--- src/rtl/accum_pkg.sv ---
// accum_pkg: shared widths and FSM state type for the accumulating window sequencer.
package accum_pkg;
  localparam int IN_W = 16;
  localparam int SUM_W = 20;
  localparam int MAX_WIN_LOG2 = 4;
  localparam int DROP_W = 8;
  localparam int CNT_W = MAX_WIN_LOG2 + 1;
  typedef enum logic [1:0] {S_IDLE, S_ACCUM, S_HOLD} state_e;
endpackage

--- src/rtl/window_counter.sv ---
// window_counter: per-window sample counter with clear, increment and last-sample decode.
module window_counter
  import accum_pkg::*;
#(
  parameter int WIN_LOG2 = 4
) (
  input  logic clk,
  input  logic reset,
  input  logic clr_i,
  input  logic inc_i,
  output logic last_o
);
  localparam logic [CNT_W-1:0] LAST = CNT_W'((1 << WIN_LOG2) - 1);
  logic [CNT_W-1:0] cnt_q, cnt_d;
  always_comb begin
    last_o = inc_i && cnt_q == LAST;
    cnt_d = (clr_i || last_o) ? '0 : inc_i ? cnt_q + 1'b1 : cnt_q;
  end
  always_ff @(posedge clk or negedge reset)
    if (!reset) cnt_q <= '0;
    else cnt_q <= cnt_d;
endmodule

--- src/rtl/accum_sequencer.sv ---
// accum_sequencer: sums 2^WIN_LOG2 signed samples per window and holds sum/mean until accepted.
// Define ACCUM_SEQ_DROP_COUNT_EN to count samples discarded while a result is pending.
module accum_sequencer
  import accum_pkg::*;
#(
  parameter int WIN_LOG2 = 4
) (
  input  logic              clk,
  input  logic              reset,
  input  logic              enable,
  input  logic              in_valid,
  input  logic [IN_W-1:0]   in_data,
  output logic              out_valid,
  input  logic              out_ready,
  output logic [SUM_W-1:0]  out_sum,
  output logic [IN_W-1:0]   out_mean,
  output logic              busy,
  output logic [DROP_W-1:0] drop_count
);
  state_e state_q, state_d;
  logic take, last, run;
  logic signed [SUM_W-1:0] sum_q, sum_d, sum_add;
  logic [SUM_W-1:0] out_sum_q, out_sum_d;
  logic [IN_W-1:0] out_mean_q, out_mean_d;

  assign run = state_q == S_ACCUM && enable;
  assign take = run && in_valid;

  window_counter #(.WIN_LOG2(WIN_LOG2)) u_cnt (
    .clk    (clk),
    .reset  (reset),
    .clr_i  (!run),
    .inc_i  (take),
    .last_o (last)
  );

  always_ff @(posedge clk or negedge reset)
    if (!reset) state_q <= S_IDLE;
    else state_q <= state_d;

  always_comb begin
    state_d = state_q;
    case (state_q)
      S_IDLE:  state_d = enable ? S_ACCUM : S_IDLE;
      S_ACCUM: state_d = !enable ? S_IDLE : last ? S_HOLD : S_ACCUM;
      S_HOLD:  state_d = !out_ready ? S_HOLD : enable ? S_ACCUM : S_IDLE;
      default: state_d = S_IDLE;
    endcase
  end

  always_comb begin
    out_valid = state_q == S_HOLD;
    busy = state_q != S_IDLE;
    out_sum = out_sum_q;
    out_mean = out_mean_q;
  end

  // Leaving ACCUM for any reason (disable or completed window) clears the running sum.
  always_comb begin
    sum_add = sum_q + {{(SUM_W-IN_W){in_data[IN_W-1]}}, in_data};
    sum_d = (!run || last) ? '0 : take ? sum_add : sum_q;
    out_sum_d = last ? sum_add : out_sum_q;
    out_mean_d = last ? IN_W'(sum_add >>> WIN_LOG2) : out_mean_q;
  end

  always_ff @(posedge clk or negedge reset)
    if (!reset) begin
      sum_q <= '0;
      out_sum_q <= '0;
      out_mean_q <= '0;
    end else begin
      sum_q <= sum_d;
      out_sum_q <= out_sum_d;
      out_mean_q <= out_mean_d;
    end

`ifdef ACCUM_SEQ_DROP_COUNT_EN
  logic [DROP_W-1:0] drop_q, drop_d;
  assign drop_d = (state_q == S_HOLD && in_valid && drop_q != '1) ? drop_q + 1'b1 : drop_q;
  always_ff @(posedge clk or negedge reset)
    if (!reset) drop_q <= '0;
    else drop_q <= drop_d;
  assign drop_count = drop_q;
`else
  assign drop_count = '0;
`endif
endmodule

--- config.mk ---
export PLATFORM = asap7
export DESIGN_NAME = accum_sequencer
export DESIGN_NICKNAME = d
export VERILOG_FILES = /design/src/rtl/accum_pkg.sv /design/src/rtl/window_counter.sv /design/src/rtl/accum_sequencer.sv
export SDC_FILE = /design/constraint.sdc
export NUM_CORES = 1
export LEC_CHECK = 0
export ABC_AREA = 1
export ABC_CLOCK_PERIOD_IN_PS = 660
export BUFFER_PORTS_ARGS = -buffer_cell BUFx2_ASAP7_75t_R
export CAP_MARGIN = 5
export CORE_MARGIN = 3
export CORE_UTILIZATION = 25
export CORNER = WC
export DETAILED_ROUTE_END_ITERATION = 10
export SYNTH_ARGS = -nofsm -noshare
export SYNTH_HDL_FRONTEND = slang
export SYNTH_SLANG_ARGS = --single-unit
--- constraint.sdc ---
# times in ps, capacitances in fF
create_clock -name clk -period 660 [get_ports clk]
set_input_delay 33 -clock clk [delete_from_list [all_inputs] [get_ports clk]]
set_output_delay 33 -clock clk [all_outputs]
set_load 10 [all_outputs]
==> flow_metrics.py, run 1 <==
metrics = {
    "worst_hold_path": {
        "holdPathEnd": "state_q[0]",
        "hold_depth": 3,
        "hold_class": "primary input to flop",
        "min_from": "enable",
    },
    "synth": {
        "synth_area_leaders": "DFFASRHQNx1 34%, NOR2x1 7.5%, AOI21x1 7.4%",
        "syn_area_per_cell_um2": 0.125,
        "yosys.area.top_type_share_pct": 34.1,
        "synth.ff_latch_count": 47,
        "yosysMostFrequentCell": "INVx1",
        "ys_types": 32,
        "synthTopCellsByCount": "79 x INVx1, 47 x DFFASRHQNx1, 45 x NOR2x1",
        "yosys_warnings": 1,
        "async_flop_share_pct": 100,
        "synth_area_um2": 52.3,
        "seq_area_frac_synth_pct": 34.1,
        "synth_flop_cell": "DFFASRHQNx1",
        "yosysTopAreaCell": "DFFASRHQNx1",
        "synth_cells": 419,
    },
    "layout": {
        "syn_to_final_growth_pct": 15.1,
        "fillCellCount": 962,
        "antenna_cells": 0,
        "post_route_cells_drive_above_1_share_pct": 27.5,
        "nNetsFinal": 526,
        "fin_area_um2": 60.2,
    },
    "drt": {
        "via_count": 3476,
        "routed_wl_um": 1160,
        "detail-route-antenna-nets": 0,
        "wl_per_cell_um": 1.90,
        "viasPerCell": 5.71,
        "first_pass_iters": 4,
        "drc": 0,
        "drt_iter0_drc": 77,
    },
    "global_routing": {
        "gr-usage-all-layers_pct": 3.36,
        "grt_pass1_wl_um": 1780,
        "grt_overflow_total": 0,
        "grt_start_max_net_pins": 30,
        "grt_pass1_vias": 3358,
    },
    "clocking": {
        "numClockSinks": 47,
        "numCtsBuffers": 5,
        "insertion_delay_ps": 85,
        "cts_setup_buffers": 0,
        "cts_tree": "done",
        "clock_path_buffers": 2,
        "cts_resized": 0,
        "cts.clk_slew.worst_paths_ps": 42,
        "htreeDepth": 2,
        "holdBufCountCts": 5,
        "cts_root_buffer": "BUFx4",
    },
    "critical_path": {
        "crit-reg2reg-launch": "state_q[0]",
        "cpPeakStageDelay_ps": 115,
        "worstPathRequired_ps": 709,
        "arrival_ps": 580,
        "cp-start-kind": "flop",
        "regToRegEndpoint": "sum_q[11]",
        "cp_max_fo": 14,
        "reg2reg_slack_ps": 129,
        "cp_cell_sequence": "INVx1 -> AND3x1 -> AND3x1 -> INVx1 -> OAI22x1",
        "end_kind": "flop",
        "cpMaxStageDelayCell": "INVx1",
        "criticalPathCategory": "flop to flop",
        "r2r_cells": 5,
    },
    "place": {
        "dpl_cell_area_um2": 58.9,
        "io_buffers": 58,
        "hpwl_um": 971,
        "gp_congestion": 0.552,
        "place_ws_ps": 136,
    },
    "timing": {
        "report.final.hold_viol_count": 0,
        "setup_ws_ps": 129,
        "setup_viol": 0,
        "worst_pin_slew_ps": 233,
        "fin_hold_ws_ps": 6.40,
        "slew_headroom_pct": 27.2,
        "finalCritPeriodShare_pct": 80.4,
        "max_freq_mhz": 1880,
        "period_needed_ps": 531,
        "slew_violations": 0,
        "finalSetupTns_ps": 0,
        "rsz0062_at_grt": "false",
        "fin_skew_ps": 6.24,
    },
    "die": {
        "die_area_um2": 419,
        "coreArea_um2": 202,
        "start_util_pct": 25.8,
        "die_h_um": 20.5,
        "die_w_um": 20.5,
        "rows": 52,
        "io_pins": 67,
    },
    "run": {
        "max-cap-violations": 0,
    },
    "power_and_ir_drop": {
        "ir_worst_vdd_v": 0.000784,
        "fin_total_pwr_mw": 0.138,
        "leakage_nw": 625,
        "p_per_area_nw_per_um2": 2290,
    },
    "run_status": {
        "status": "completed",
    },
}
[cell families after synthesis]
logic type | count (synthesis) | share of synthesized area, %
AOI/OAI and AO/OA | 98 | 21.4
xor gates and xnor gates | 38 | 11.8
adders and majority gates | 4 | 1.14
buffers and inverters | 123 | 13.0
DFF | 47 | 34.1
other | 2 | 0.167
and+or+nand+nor | 107 | 18.5
[worst max-delay path: cells and delay by family (launching register included)]
| kind | cells | cell delay, ps |
|---|---|---|
| buffers and inverters | 2 | 146 |
| and+or+nand+nor | 2 | 187 |
| DFF | 1 | 109 |
| AOI/OAI and AO/OA | 1 | 47 |
[placed cells by master (no fill, tap or decap), drive strengths merged]
master | netlist | final
BUF | 41 | 73
AOI22 | 1 | 1
TIELO | 1 | 8
MAJ | 3 | 3
OR2 | 3 | 3
XOR2 | 22 | 22
OAI21 | 27 | 27
NAND2 | 36 | 36
OAI22 | 6 | 6
FA | 1 | 1
DFFASRHQN | 47 | 47
NOR2 | 48 | 48
OA21 | 6 | 6
AND2 | 11 | 11
AOI21 | 33 | 33
AND4 | 1 | 1
TIEHI | 1 | 47
XNOR2 | 16 | 16
OR3 | 2 | 2
AO32 | 8 | 8
AND3 | 6 | 6
INV | 82 | 83
AO22 | 3 | 3
AO21 | 14 | 14
[sequential cells by signal, summed over array words and instances, names as in the netlist]
name         count
u_cnt.cnt_q      5
state_q          2
out_sum         20
sum_q           20
[layout make-up]
| cell class | count | area, um^2 | share of cell area, % |
|---|---|---|---|
| Clock inverter | 1 | 0.0875 | 0.145 |
| Timing Repair Buffer | 66 | 4.83 | 8.02 |
| Clock buffer | 7 | 0.787 | 1.31 |
| Inverter | 82 | 3.63 | 6.03 |
| Multi-Input combinational cell | 247 | 27.6 | 45.9 |
| Tap cell | 104 | 3.03 | 5.04 |
| Tie cell | 55 | 2.41 | 4.00 |
| Sequential cell | 47 | 17.8 | 29.6 |
[report_power, final]
group | switching [mW] | total, mW | internal [mW]
combinational | 0.0300 | 0.0490 | 0.0185
sequential | 0.00270 | 0.0489 | 0.0461
clock | 0.0222 | 0.0397 | 0.0175
[worst max path at each step]
stage               start     endpoint  slack, ps  cells past startpoint
2_1_floorplan    sum_q[1]  out_sum[10]        198                      9
3_3_place_gp   state_q[0]    sum_q[12]        144                      5
3_5_place_dp   state_q[0]    sum_q[11]        136                      5
4_1_cts        state_q[0]    sum_q[11]        130                      5
5_1_grt        state_q[0]    sum_q[10]         99                      5
6_report       state_q[0]    sum_q[11]        129                      5
[metrics by stage]
step / util, % / std cells
2_1_floorplan: - / 472
3_3_place_gp: 29.1 / 596
3_5_place_dp: 29.1 / 596
4_1_cts: 29.7 / 609
5_1_grt: 29.7 / 609
6_report: 29.7 / 609
[routing by layer]
metal	up-vias	routed length, um	share of wire (%)	global-route usage [%]
M1	1376	-	-	-
M3	163	499	43	6.12
M7	-	0	0	0
M5	0	49	4.2	0.910
M6	0	0	0	0
M2	1898	447	39	7.21
M4	39	160	14	2.26
Power figures use the tool's default switching activity.
==> run 2: changes to the inputs <==
- ABC_CLOCK_PERIOD_IN_PS: 660 -> 480
- clock period: 660 -> 480 ps (I/O delays scaled with it)
==> flow_metrics.py, run 2 (synthesized netlist as in run 1, its figures left out) <==
metrics = {
    "clocking": {
        "numClockSinks": 47,
        "htreeDepth": 2,
        "insertion_delay_ps": 86,
        "cts_tree": "done",
        "cts_root_buffer": "BUFx4",
        "clock_path_buffers": 2,
        "numCtsBuffers": 5,
        "cts.clk_slew.worst_paths_ps": 45,
    },
    "timing": {
        "max_freq_mhz": 2160,
        "setup_viol": 0,
        "rsz0062_at_grt": "false",
        "worst_pin_slew_ps": 163,
        "finalSetupTns_ps": 0,
        "slew_headroom_pct": 49.0,
        "fin_hold_ws_ps": 3.61,
        "finalCritPeriodShare_pct": 96.6,
        "report.final.hold_viol_count": 0,
        "period_needed_ps": 464,
        "slew_violations": 0,
        "fin_skew_ps": 6.77,
    },
    "global_routing": {
        "grt_pass1_vias": 3354,
        "grt_start_max_net_pins": 26,
        "grt_pass1_wl_um": 1810,
        "gr-usage-all-layers_pct": 3.40,
        "grt_overflow_total": 0,
    },
    "die": {
        "die_area_um2": 419,
        "die_h_um": 20.5,
        "coreArea_um2": 202,
        "rows": 52,
        "io_pins": 67,
        "die_w_um": 20.5,
        "start_util_pct": 25.8,
    },
    "layout": {
        "post_route_cells_drive_above_1_share_pct": 29.3,
        "syn_to_final_growth_pct": 16.6,
        "antenna_cells": 0,
        "most-common-layout-cells": "78 x INVx1, 74 x BUFx2, 47 x DFFASRHQNx1, 47 x TIEHIx1, 45 x NOR2x1",
        "nNetsFinal": 537,
        "layout_commonest_cell": "INVx1",
        "fillCellCount": 977,
    },
    "power_and_ir_drop": {
        "p_per_area_nw_per_um2": 3030,
        "leakage_nw": 643,
        "ir_worst_vdd_v": 0.00109,
    },
    "worst_hold_path": {
        "hold_class": "primary input to flop",
    },
    "critical_path": {
        "criticalPathCategory": "flop to flop",
        "reg2reg_slack_ps": 16,
        "cpMaxStageDelayCell": "DFFASRHQNx1",
        "arrival_ps": 521,
        "cpPeakStageDelay_ps": 123,
        "end_kind": "flop",
        "worstPathRequired_ps": 538,
        "cp_max_fo": 4,
        "cp-start-kind": "flop",
        "cp_cell_sequence": "XOR2x2 -> NOR2x2 -> AOI21x1 -> OAI21x1 -> AOI21x1 -> XOR2x2 -> NAND2x1 -> OA21x2",
    },
    "run_status": {
        "status": "completed",
    },
    "place": {
        "gp_congestion": 0.540,
        "io_buffers": 58,
        "hpwl_um": 995,
    },
    "drt": {
        "first_pass_iters": 4,
        "routed_wl_um": 1180,
        "via_count": 3563,
        "viasPerCell": 5.75,
        "drt_iter0_drc": 80,
        "wl_per_cell_um": 1.90,
        "detail-route-antenna-nets": 0,
        "drc": 0,
    },
    "run": {
        "max-cap-violations": 0,
    },
}
[run 2: changes by cell type in the layout (fill, tap and decap cells not counted), sizes merged]
cell	change
BUF	+9
INV	+2
[run 2: final timing paths]
| check | start | endpoint | cells after the start |
|---|---|---|---|
| min reg2reg | sum_q[12] | sum_q[12] | 1 |
| max in group asynchronous | reset | out_sum[2] | 4 |
| max | sum_q[5] | out_sum[11] | 8 |
| min in group asynchronous | reset | out_sum[15] | 4 |
| min | in_data[0] | sum_q[0] | 3 |
| max reg2reg | sum_q[5] | out_sum[11] | 8 |
[run 2: report_power, final]
group	internal (mW)	switching (mW)	total (mW)
combinational	0.0264	0.0420	0.0688
clock	0.0171	0.0320	0.0491
sequential	0.0633	0.00356	0.0669
[run 2: repair_timing]
action	CTS	global route
hold buffers	8	0
setup endpoints to repair	0	2
setup buffers	0	1
hold endpoints to repair	31	0
gates resized for setup	0	1
[run 2: final cells by class]
type | instances | area, um^2 | share of cell area [%]
Clock buffer | 5 | 0.510 | 0.837
Clock inverter | 3 | 0.233 | 0.383
Inverter | 82 | 3.65 | 5.98
Multi-Input combinational cell | 247 | 27.6 | 45.3
Sequential cell | 47 | 17.8 | 29.2
Tap cell | 104 | 3.03 | 4.97
Tie cell | 55 | 2.41 | 3.95
Timing Repair Buffer | 77 | 5.72 | 9.38
[run 2: per-layer routing]
metal,GRT usage (%),wire [um],vias up
M5,0.997,57,0
M2,7.54,470,1966
M7,0,0,-
M6,0,0,0
M4,2.23,159,35
M1,-,-,1399
M3,5.97,494,163
[run 2: worst max-delay path, delay by kind of cell (launching register included)]
kind | cells | cell delay [ps]
XOR/XNOR | 2 | 136
AO/OA/AOI/OAI | 4 | 128
flip-flops | 1 | 123
AND/OR/NAND/NOR | 2 | 47
[run 2: through the flow]
stage,setup WS (ps),area (um^2),cells,utilization [%],power [mW]
6_report,16.5,61.0,620,30.1,0.185
5_1_grt,2.42,61.0,620,30.1,0.194
4_1_cts,9.02,60.9,619,30.1,0.187
3_5_place_dp,18.4,59.5,603,29.4,0.137
3_3_place_gp,25.3,59.5,603,29.4,0.136
2_1_floorplan,17.7,54.6,472,-,0.127
==> run 3: changes to the inputs <==
- ABC_CLOCK_PERIOD_IN_PS: 480 -> 540
- BUFFER_PORTS_ARGS: -buffer_cell BUFx2_ASAP7_75t_R -> unset
- DONT_BUFFER_PORTS: unset -> 1
- clock period: 480 -> 540 ps (I/O delays scaled with it)
==> flow_metrics.py, run 3 (synthesized netlist as in run 1, its figures left out) <==
metrics = {
    "place": {
        "place_ws_ps": 46.3,
        "gp_congestion": 0.539,
        "io_buffers": 0,
        "hpwl_um": 902,
    },
    "critical_path": {
        "cp_cell_sequence": "INVx1 -> FAx1 -> INVx1 -> AND3x1 -> OAI21x1 -> OAI21x1 -> XNOR2x2 -> NAND2x1 -> OA21x2",
        "end_kind": "flop",
        "cpMaxStageDelayCell": "DFFASRHQNx1",
        "cpPeakStageDelay_ps": 118,
        "cp_max_fo": 3,
        "worstPathRequired_ps": 605,
        "arrival_ps": 558,
        "cp-start-kind": "flop",
        "criticalPathCategory": "flop to flop",
    },
    "global_routing": {
        "grt_pass1_wl_um": 1750,
        "grt_overflow_total": 0,
        "gr-usage-all-layers_pct": 3.33,
        "grt_start_max_net_pins": 48,
        "grt_pass1_vias": 3232,
    },
    "timing": {
        "fin_skew_ps": 7.79,
        "setup_viol": 0,
        "period_needed_ps": 492,
        "max_freq_mhz": 2030,
        "rsz0062_at_grt": "false",
        "setup_ws_ps": 47.7,
        "fin_hold_ws_ps": 3.20,
        "finalCritPeriodShare_pct": 91.2,
        "finalSetupTns_ps": 0,
        "worst_pin_slew_ps": 237,
        "slew_violations": 0,
        "slew_headroom_pct": 26.0,
        "report.final.hold_viol_count": 0,
    },
    "run_status": {
        "status": "completed",
    },
    "layout": {
        "most-common-layout-cells": "78 x INVx1, 47 x DFFASRHQNx1, 47 x TIEHIx1",
        "antenna_cells": 0,
        "post_route_cells_drive_above_1_share_pct": 23.3,
        "layout_commonest_cell": "INVx1",
        "nNetsFinal": 497,
        "syn_to_final_growth_pct": 11.3,
    },
    "power_and_ir_drop": {
        "p_int_mw": 0.0939,
        "swShare_pct": 41.3,
        "pwr-share-clk_pct": 27.0,
        "seq_power_share_pct": 37.1,
        "p_per_area_nw_per_um2": 2770,
        "p_sw_mw": 0.0666,
        "leakage_nw": 582,
        "comb_power_share_pct": 35.9,
        "ir_worst_vdd_v": 0.000865,
    },
    "clocking": {
        "clock_path_buffers": 2,
        "cts.clk_slew.worst_paths_ps": 46,
        "cts_setup_buffers": 0,
        "htreeDepth": 2,
        "numClockSinks": 47,
        "cts_tree": "done",
        "insertion_delay_ps": 87,
        "cts_root_buffer": "BUFx4",
        "numCtsBuffers": 5,
    },
    "drt": {
        "viasPerCell": 5.86,
        "first_pass_iters": 3,
        "topRoutingLayerUsed": "M5",
        "drt_iter0_drc": 25,
        "via_count": 3400,
        "wl_m2_um": 445,
        "detail-route-antenna-nets": 0,
        "routed_wl_um": 1120,
        "dr_wl_m4_um": 160,
        "wl_per_cell_um": 1.93,
        "drc": 0,
        "dr_wl_m3_um": 473,
    },
    "die": {
        "rows": 52,
        "io_pins": 67,
        "start_util_pct": 25.8,
        "coreArea_um2": 202,
        "die_area_um2": 419,
        "die_w_um": 20.5,
        "die_h_um": 20.5,
    },
    "worst_hold_path": {
        "hold_class": "primary input to flop",
    },
    "run": {
        "max-cap-violations": 0,
    },
}
run 3: area by class of cell:
cell class | instances | area (um^2)
tap | 104 | 3.03
multi-input combinational | 247 | 27.6
clock inverter | 3 | 0.233
sequential | 47 | 17.8
inverter | 82 | 3.65
tie | 55 | 2.41
fill | 951 | 144
clock buffer | 5 | 0.510
timing repair buffer | 37 | 2.93
run 3: stage by stage:
| stage | total power, mW | instances | area [um^2] | util [%] |
|---|---|---|---|---|
| after floorplan | 0.113 | 472 | 54.6 | - |
| after global placement | 0.115 | 554 | 55.9 | 27.6 |
| after detailed placement | 0.115 | 554 | 55.9 | 27.6 |
| after CTS | 0.163 | 579 | 58.1 | 28.7 |
| after global routing | 0.169 | 580 | 58.2 | 28.7 |
| final | 0.161 | 580 | 58.2 | 28.7 |
run 3: critical path: cells and delay by family, from the launching register on:
kind	cells	cell delay (ps)
AO/OA/AOI/OAI	3	96
XOR/XNOR	1	67
adder cells (fa/ha/maj)	1	41
buffers and inverters	2	84
flip-flops	1	118
AND/OR/NAND/NOR	2	62
run 3: final timing paths:
path	startpoint	slack, ps	end	cells after the start
max reg2reg	sum_q[1]	48	out_sum[10]	9
min in group asynchronous	reset	5	sum_q[8]	3
max in group asynchronous	reset	498	sum_q[19]	3
min	in_data[15]	3	out_sum[17]	4
max	sum_q[1]	48	out_sum[10]	9
min reg2reg	sum_q[10]	87	sum_q[10]	1
run 3: per-layer routing:
| layer | vias to the layer above | GRT usage, % |
|---|---|---|
| M1 | 1317 | - |
| M2 | 1870 | 7.26 |
| M3 | 161 | 5.89 |
| M4 | 52 | 2.37 |
| M5 | 0 | 0.862 |
| M6 | 0 | 0 |
| M7 | - | 0 |
run 3: repair_timing:
action	4_1_cts	5_1_grt
hold endpoints to repair	66	1
hold buffers	17	1
endpoints found under the setup margin	0	0
run 3: power by group through the flow:
stage	Combinational (mW)	Sequential [mW]	Clock [mW]
floorplan	0.0519	0.0610	0
global placement	0.0535	0.0614	0
detailed placement	0.0539	0.0614	0
CTS	0.0580	0.0597	0.0451
global route	0.0616	0.0600	0.0471
finish	0.0579	0.0597	0.0435
